==> src/rtl/palindrome_bit_serializer.sv <==
// palindrome_bit_serializer
//   Parallel-to-serial front end for the 3-bit palindrome detector. Words
//   arrive on a valid/ready handshake and are shifted out one bit per clock.
//   A one-word pending buffer keeps back-to-back words contiguous on x_o.
//
// Ports
//   clk        system clock, rising edge
//   reset      asynchronous active-low reset
//   data_i     parallel word (DATA_WIDTH bits)
//   valid_i    data_i valid
//   ready_o    a word can be accepted this cycle (= no word pending)
//   x_o        serial bit to the detector's x_i
//   x_valid_o  x_o carries a real data bit
//   last_o     x_o is the final bit of its word
//   busy_o     a word is being shifted or is pending
module palindrome_bit_serializer #(
  parameter int DATA_WIDTH = 8,
  parameter bit MSB_FIRST  = 1'b1
) (
  input  logic                  clk,
  input  logic                  reset,
  input  logic [DATA_WIDTH-1:0] data_i,
  input  logic                  valid_i,
  output logic                  ready_o,
  output logic                  x_o,
  output logic                  x_valid_o,
  output logic                  last_o,
  output logic                  busy_o
);

  localparam int CW = $clog2(DATA_WIDTH);

  typedef enum logic {IDLE = 1'b0, SHIFT = 1'b1} state_e;

  state_e                state_q;
  logic [DATA_WIDTH-1:0] sreg_q;
  logic [CW-1:0]         cnt_q;
  logic [DATA_WIDTH-1:0] pend_q;
  logic                  pend_vld_q;

  logic                  accept;
  logic                  on_last;
  logic [DATA_WIDTH-1:0] sreg_shifted;

  // All outputs decode registered state only, so reset clears them
  // asynchronously and nothing depends combinationally on valid_i.
  assign ready_o   = !pend_vld_q;
  assign accept    = valid_i && ready_o;
  assign on_last   = (state_q == SHIFT) && (cnt_q == CW'(DATA_WIDTH-1));
  assign x_valid_o = (state_q == SHIFT);
  assign x_o       = x_valid_o && (MSB_FIRST ? sreg_q[DATA_WIDTH-1] : sreg_q[0]);
  assign last_o    = on_last;
  assign busy_o    = (state_q == SHIFT) || pend_vld_q;

  // Shift toward the output end with zero fill.
  assign sreg_shifted = MSB_FIRST ? (sreg_q << 1) : (sreg_q >> 1);

  always_ff @(posedge clk or negedge reset) begin
    if (!reset) begin
      state_q    <= IDLE;
      sreg_q     <= '0;
      cnt_q      <= '0;
      pend_q     <= '0;
      pend_vld_q <= 1'b0;
    end else begin
      case (state_q)
        IDLE: begin
          if (accept) begin
            sreg_q  <= data_i;
            cnt_q   <= '0;
            state_q <= SHIFT;
          end
        end
        SHIFT: begin
          if (!on_last) begin
            sreg_q <= sreg_shifted;
            cnt_q  <= cnt_q + 1'b1;
            if (accept) begin
              pend_q     <= data_i;
              pend_vld_q <= 1'b1;
            end
          end else if (pend_vld_q) begin
            // ready_o is low here, so no new word can collide with the reload.
            sreg_q     <= pend_q;
            pend_vld_q <= 1'b0;
            cnt_q      <= '0;
          end else if (accept) begin
            // Buffer empty on the last bit: bypass it and load directly.
            sreg_q <= data_i;
            cnt_q  <= '0;
          end else begin
            state_q <= IDLE;
          end
        end
        default: state_q <= IDLE;
      endcase
    end
  end

endmodule

==> config.mk <==
export PLATFORM = ihp-sg13g2
export DESIGN_NAME = palindrome_bit_serializer
export DESIGN_NICKNAME = d
export VERILOG_FILES = /design/src/rtl/palindrome_bit_serializer.sv
export SDC_FILE = /design/constraint.sdc
export NUM_CORES = 1
export LEC_CHECK = 0
export ABC_AREA = 1
export ABC_CLOCK_PERIOD_IN_PS = 1090
export BUFFER_PORTS_ARGS = -buffer_cell sg13g2_buf_2
export CAP_MARGIN = 40
export CORE_MARGIN = 30
export CORE_UTILIZATION = 35
export DETAILED_ROUTE_END_ITERATION = 8
export HOLD_SLACK_MARGIN = 0.06
export PLACE_DENSITY = 0.61
export SLEW_MARGIN = 30
export SYNTH_ARGS = -nofsm -noshare
export SYNTH_HDL_FRONTEND = slang
export SYNTH_SLANG_ARGS = --single-unit
==> constraint.sdc <==
create_clock -name clk -period 1.09 [get_ports clk]
set_input_delay 0.327 -clock clk [delete_from_list [all_inputs] [get_ports clk]]
set_output_delay 0.327 -clock clk [all_outputs]
set_load 0.005 [all_outputs]
# After elaboration in Yosys (flattened, before gate mapping)
# Cells that the tools add are included.
# word_totals
reg_bits	21
input_bits	11
out_inout_bits	5
# op_classes
n_addsub	1
eq_ne	1
muxes	14
n_bitwise	2
reduce_logical	8
# op_table
op	count
$mux W8	3
$pmux W8 S2	1
$mux W3	3
$pmux W3 S2	1
$mux W1	5
$add A3 B1 Y3 const B	1
$eq A3 B3 Y1 const B	1
$logic_and A1 B1 Y1	3
$reduce_and A3 Y1	1
$not A1 Y1	2
$pmux W1 S2	1
$reduce_and A2 Y1	1
$reduce_bool A2 Y1	1
$logic_not A1 Y1	1
$logic_or A1 B1 Y1	1

# Depth between registers and ports, before layout
# Gate-level depths: netlist of run 1.
# logic_depth
depth_word	6
mapped_depth	8

# Worst setup path after synthesis of run 1
# Ideal clock, no wire load.
# synth_timing
path_kind	input to register
from	input port valid_i
to	register cnt_q[2]
t_arrival_ns	0.761
t_required_ns	0.972
path_slack_ns	0.212
cell_stages	7
path_cell_list	nand2_2 > inv_1 > nor2b_1 > nand2_1 > nand2_1 > nor2b_1 > nor2b_1
# synth_between
elab_chain_len	5
# synth_lines
element	line_no	text
start: declaration	23	input logic valid_i,
$logic_and A1 B1 Y1 (*)	48	assign accept = valid_i && ready_o;
$mux W3 (*)	-	
$mux W3 (2 in a row)	-	
$pmux W3 S2 (*)	-	
end signal: assignment	77	cnt_q <= cnt_q + 1'b1;
end: declaration	37	logic [CW-1:0] cnt_q;
# Every way passes the cells marked *; elsewhere a longest branch is shown, timed or not.
# A chain may end at the register's enable or synchronous reset.

# Worst setup path in the final report of run 1
# layout_timing
from	register cnt_q[0]
to	output port last_o
# layout_between
elab_chain_len	2
# layout_lines
element	line_no	text
$eq A3 B3 Y1	49	assign on_last = (state_q == SHIFT) && (cnt_q == CW'(DATA_WIDTH-1));
$logic_and A1 B1 Y1	49	
end: declaration	27	output logic last_o,
# Every way passes these cells.

==> results.cfg, run 1 <==
[timing]
fin_crit_ns = 1.08
max_freq_mhz = 925
fin_skew_ns = 0.00309
fin_crit_sh = 0.992
drv_fanout = 0
finalHoldViolCount = 0
relSlewSlack = 0.936
rsz0062_at_grt = true
setup_viol = 0
worst_slew_pin_slew_ns = 0.160
hold_ws_ns = 0.302
maxSlewViolCount = 0
fin_tns_setup_ns = 0

[critical_path]
path_max_fanout = 4
cp_slowest_stage_delay_ns = 0.21
crit_slowest_cell = dfrbpq_2
reg2reg_from = cnt_q[0]
cp_data_required_time_ns = 0.76
critical_path_class = reg -> out
end_kind = primary output
arrival_ns = 0.75
crit_start = cnt_q[0]
start_kind = flop
path_cells = nand3_1, nor2_2, buf_2

[power]
finalPower_uw = 3050
p_leak_uw = 0.216
power.density_mw_per_mm2 = 1290
vdd_drop_max_mv = 11.5

[synth]
synth_seq_cells = 21
synth_top_area_frac = 0.505
synth_largest_area_cell = dfrbpq_1
synth_area_sq_mm = 0.00204
netlist_top_cells_area = dfrbpq_1, nand2_1, a21oi_1, o21ai_1, inv_1
postSynthCellCount = 145
ys_warn_count = 1
yosysUniqueCellTypes = 19
syn_area_per_cell_sq_um = 14.0
yosysSeqAreaShare = 0.505
syn_nets = 156

[floorplanning]
dieHeight_um = 136
die-width_um = 136
die-area_sq_mm = 0.0186
io_pins = 16
initial_core_util = 0.355
coreArea_sq_mm = 0.00573
rows = 20
taps = 0

[routing]
routed_wl_um = 4160
wl_metal3_um = 1860
antenna_left = 0
wl_metal2_um = 2260
wire_per_inst_um = 22.5
num_vias = 1010
wl_metal4_um = 40
first_pass_iters = 4
drt_first_iter_violations = 28
vias_per_cell = 5.46
drc = 0

[global_route]
grt_max_degree = 9
grt_pass1_wl_um = 6240
antenna_found_initial = 0
track_usage = 0.0309
grt_overflow = 0
grt_pass1_vias = 1008

[min_path]
min_from = pend_q[0]
hold_class = reg -> reg

[final_layout]
final_common_cell = nand2_1
fillers = 390
syn_to_final_growth_pct = 16.3
layout_common_cells = nand2_1, inv_1, buf_2, buf_1, dfrbpq_1
multi_input_area_sq_um = 815
regArea_sq_mm = 0.00104
fin_nets = 195
drive_gt1_frac = 0.195
post-route-util = 0.413
n_antenna_cell = 0
layout.cells.non_filler = 185

[job]
drv_cap = 0

[cts]
clk_pin_slew_ns = 0.04
clk_latency_ns = 0.19
clk_path_buf_depth = 2
cts_tree = done
cts_buffers = 5
cts_hold_buf = 0
ctsHtreeMaxLevel = 2
clkSinkCount = 21
root_buffer = buf_4

[run_status]
status = finished clean

[place]
dpl.cell_count = 168
hpwl_um = 3100
gp_congestion = 0.487
port_buffers = 15
==> critical path, delay by kind of cell, from the launching register on <==
| family | cells | cell delay, ns |
|---|---|---|
| DFF | 1 | 0.21 |
| buffers and inverters | 1 | 0.11 |
| and+or+nand+nor | 2 | 0.25 |
==> cell usage after synthesis <==
cell type	instances
buf_4	2
buf_1	2
nor3_1	1
o21ai_1	14
nor2_2	2
nand2_2	4
nor2b_1	10
nand3_1	2
inv_2	1
nor2_1	9
dfrbpq_1	21
a21o_1	1
nand2b_1	1
inv_1	20
a21oi_1	14
buf_8	1
buf_2	1
nand2_1	38
xnor2_1	1
==> power by group <==
group | internal (uW) | switching, uW
logic | 443 | 571
registers | 1530 | 134
clock network | 178 | 191
total | 2150 | 896
==> state kept, by name (all words and copies together) (netlist names) <==
signal / flops
x_valid_o: 1
pend_q: 8
pend_vld_q: 1
sreg_q: 8
cnt_q: 3
==> repair_timing <==
| action | CTS | global route |
|---|---|---|
| setup endpoints to repair | 1 | 9 |
| setup buffers | 1 | 8 |
| pin swaps | 2 | 2 |
| endpoints found under the hold margin | 0 | 0 |
| resized for setup | 3 | 2 |
==> per-layer routing <==
| metal | track usage | share of wire |
|---|---|---|
| Metal4 | 0 | 0.0096 |
| Metal2 | 0.0763 | 0.54 |
| Metal5 | 0 | 0 |
| Metal3 | 0.0504 | 0.45 |
==> through the flow <==
| step | cell area [sq um] | setup WS (ns) |
|---|---|---|
| after detailed placement | 2200 | 0.0788 |
| final | 2370 | 0.00847 |
| after floorplan | 2040 | 0.212 |
| after global placement | 2200 | 0.0769 |
| after CTS | 2310 | 0.00213 |
| after global routing | 2370 | -0.0387 |
==> cell families (layout without fill, tap and decap cells) <==
| family | count (synthesis) | after routing | share of synthesized area |
|---|---|---|---|
| simple gates | 67 | 67 | 0.262 |
| compound gates | 29 | 29 | 0.131 |
| buf+inv | 27 | 67 | 0.0945 |
| flops | 21 | 21 | 0.505 |
| xor+xnor | 1 | 1 | 0.00713 |
==> final cells by class <==
type | count | area share
inverters | 21 | 0.0498
clock buffers | 5 | 0.0307
clock inverters | 3 | 0.00690
repair buffers | 38 | 0.131
multi-input cells | 97 | 0.344
flip-flops and latches | 21 | 0.438
==> final timing paths <==
kind                                   to  slack (ns)  cells after the start
worst max-delay path               last_o       0.008                      3
worst min-delay path            sreg_q[0]        0.30                      2
worst max register to register  sreg_q[4]        0.09                      6
worst min register to register  sreg_q[0]        0.30                      2
max in group asynchronous       sreg_q[7]        0.50                      2
min in group asynchronous       pend_q[1]        0.38                      1
(Power assumes the default switching activity.)
==> inputs of run 2 (changes only) <==
==> constraint.sdc (replaced) <==
create_clock -name clk -period 1.09 [get_ports clk]
set_input_delay 0.218 -clock clk [delete_from_list [all_inputs] [get_ports clk]]
set_output_delay 0.218 -clock clk [all_outputs]
set_load 0.005 [all_outputs]
==> run 2 against run 1 <==
  * Worst setup slack improved by 0.066 ns
  * Via count is 0.20% lower
  * Die area did not move
  * Clock skew is 0.0023 ns higher
  * Sequential share of layout area about the same
  * Hold slack worse by 0.11 ns
  * Design area decreased by 0.61%
  * Combinational power barely moved
  * Global-route usage unchanged
  * Largest power group unchanged
==> results.cfg, run 2 (synthesis results as in run 1) <==
[cts]
ctsHtreeMaxLevel = 2
cts_tree = done
clk_pin_slew_ns = 0.05
clkSinkCount = 21
clk_path_buf_depth = 2
cts_buffers = 5
clk_latency_ns = 0.19
root_buffer = buf_4

[final_layout]
top_regs = pend_q x8, sreg_q x8, cnt_q x3
syn_to_final_growth_pct = 15.6
fillers = 398
layout_common_cells = nand2_1, inv_1, dfrbpq_1
fin_nets = 194
final_common_cell = nand2_1
drive_gt1_frac = 0.174
layout.cells.non_filler = 184
n_antenna_cell = 0
post-route-util = 0.410

[global_route]
grt_pass1_vias = 1034
track_usage = 0.0309
grt_overflow = 0
antenna_found_initial = 0
grt_pass1_wl_um = 6160
grt_max_degree = 9

[timing]
drv_fanout = 0
worst_slew_pin_slew_ns = 0.238
relSlewSlack = 0.905
fin_tns_setup_ns = 0
fin_crit_sh = 0.932
finalHoldViolCount = 0
rsz0062_at_grt = false
setup_slack_ns = 0.0742
fin_skew_ns = 0.00538
max_freq_mhz = 984
maxSlewViolCount = 0
fin_crit_ns = 1.02
setup_viol = 0

[min_path]
whs_path_depth = 3
min_from = data_i[3]
holdPathEnd = pend_q[3]
hold_class = in -> reg

[power]
power_frac_seq = 0.547
p_clk_frac = 0.120
p_int_uw = 2140
p_leak_uw = 0.213
swShare = 0.292
vdd_drop_max_mv = 9.17
power.density_mw_per_mm2 = 1280
p_switching_uw = 880
combPwrFrac = 0.332
finalPower_uw = 3020

[place]
port_buffers = 15
post-place-ws_ns = 0.0536
hpwl_um = 3040
dpl.cell_count = 167
gp_congestion = 0.493

[critical_path]
end_kind = primary output
reg2reg_from = cnt_q[0]
r2r_slack_ns = 0.10
critical_path_class = reg -> out
r2r_end = sreg_q[4]
path_max_fanout = 5
arrival_ns = 0.80
crit_slowest_cell = dfrbpq_1
r2r_cells = 6
cp_data_required_time_ns = 0.87
path_buf_inv = 1
cp_slowest_stage_delay_ns = 0.23
start_kind = flop
path_cells = nand3_1, nor2_2, buf_2
cp_top_family = simple AND/OR/NAND/NOR gates

[routing]
vias_per_cell = 5.48
drc = 0
antenna_left = 0
num_vias = 1008
drt_first_iter_violations = 36
routed_wl_um = 3910
wire_per_inst_um = 21.3
first_pass_iters = 4

[floorplanning]
die-area_sq_mm = 0.0186
initial_core_util = 0.355
dieHeight_um = 136
coreArea_sq_mm = 0.00573
rows = 20
io_pins = 16
taps = 0
die-width_um = 136

[run_status]
status = finished clean

[job]
drv_cap = 0
run 2: power groups by stage:
stage               registers [uW]  logic [uW]  clock network (uW)
floorplan                     1620         703                   0
global placement              1660         896                   0
detailed placement            1670         929                   0
CTS                           1660         943                 374
global route                  1680        1120                 400
finish                        1650        1000                 363
run 2: how the worst max path moves through the flow:
stage          cells past startpoint   endpoint  slack (ns)       start
2_1_floorplan                      7  pend_q[3]        0.22    cnt_q[0]
3_3_place_gp                       5  sreg_q[4]        0.12    cnt_q[0]
6_report                           3     last_o        0.07    cnt_q[0]
4_1_cts                            3     last_o        0.03    cnt_q[0]
3_5_place_dp                       5  sreg_q[4]        0.05    cnt_q[0]
5_1_grt                            8   cnt_q[2]       0.009  pend_vld_q
run 2: per-layer routing:
layer   part of all wire  track usage  routed length (um)
Metal5                 0            0                   0
Metal4             0.011            0                  44
Metal3              0.49       0.0564                1900
Metal2              0.50       0.0684                1970
run 2: repair_timing:
item	4_1_cts	5_1_grt
setup buffers	1	8
endpoints found under the setup margin	1	11
gates resized for setup	0	1
gates cloned	0	0
hold buffers	0	0
pin swaps	2	1
run 2: metrics by stage:
step | hold WS (ns) | area, sq um
2_1_floorplan | 0.276 | 2040
6_report | 0.188 | 2350
5_1_grt | 0.176 | 2350
3_3_place_gp | 0.291 | 2200
3_5_place_dp | 0.295 | 2200
4_1_cts | 0.185 | 2290
run 2: final cells by class:
cell class | instances | area [sq um] | share of cell area
flip-flops and latches | 21 | 1030 | 0.437
multi-input cells | 97 | 815 | 0.346
repair buffers | 37 | 305 | 0.130
inverters | 21 | 116 | 0.0493
clock buffers | 5 | 72.6 | 0.0308
clock inverters | 3 | 16.3 | 0.00694
run 2: worst register-to-register path, delay by kind of cell (launching register included):
family / cells / stage delay [ns]
buffers and inverters: 2 / 0.27
flip-flops: 1 / 0.23
AO/OA/AOI/OAI: 1 / 0.11
AND/OR/NAND/NOR: 3 / 0.27
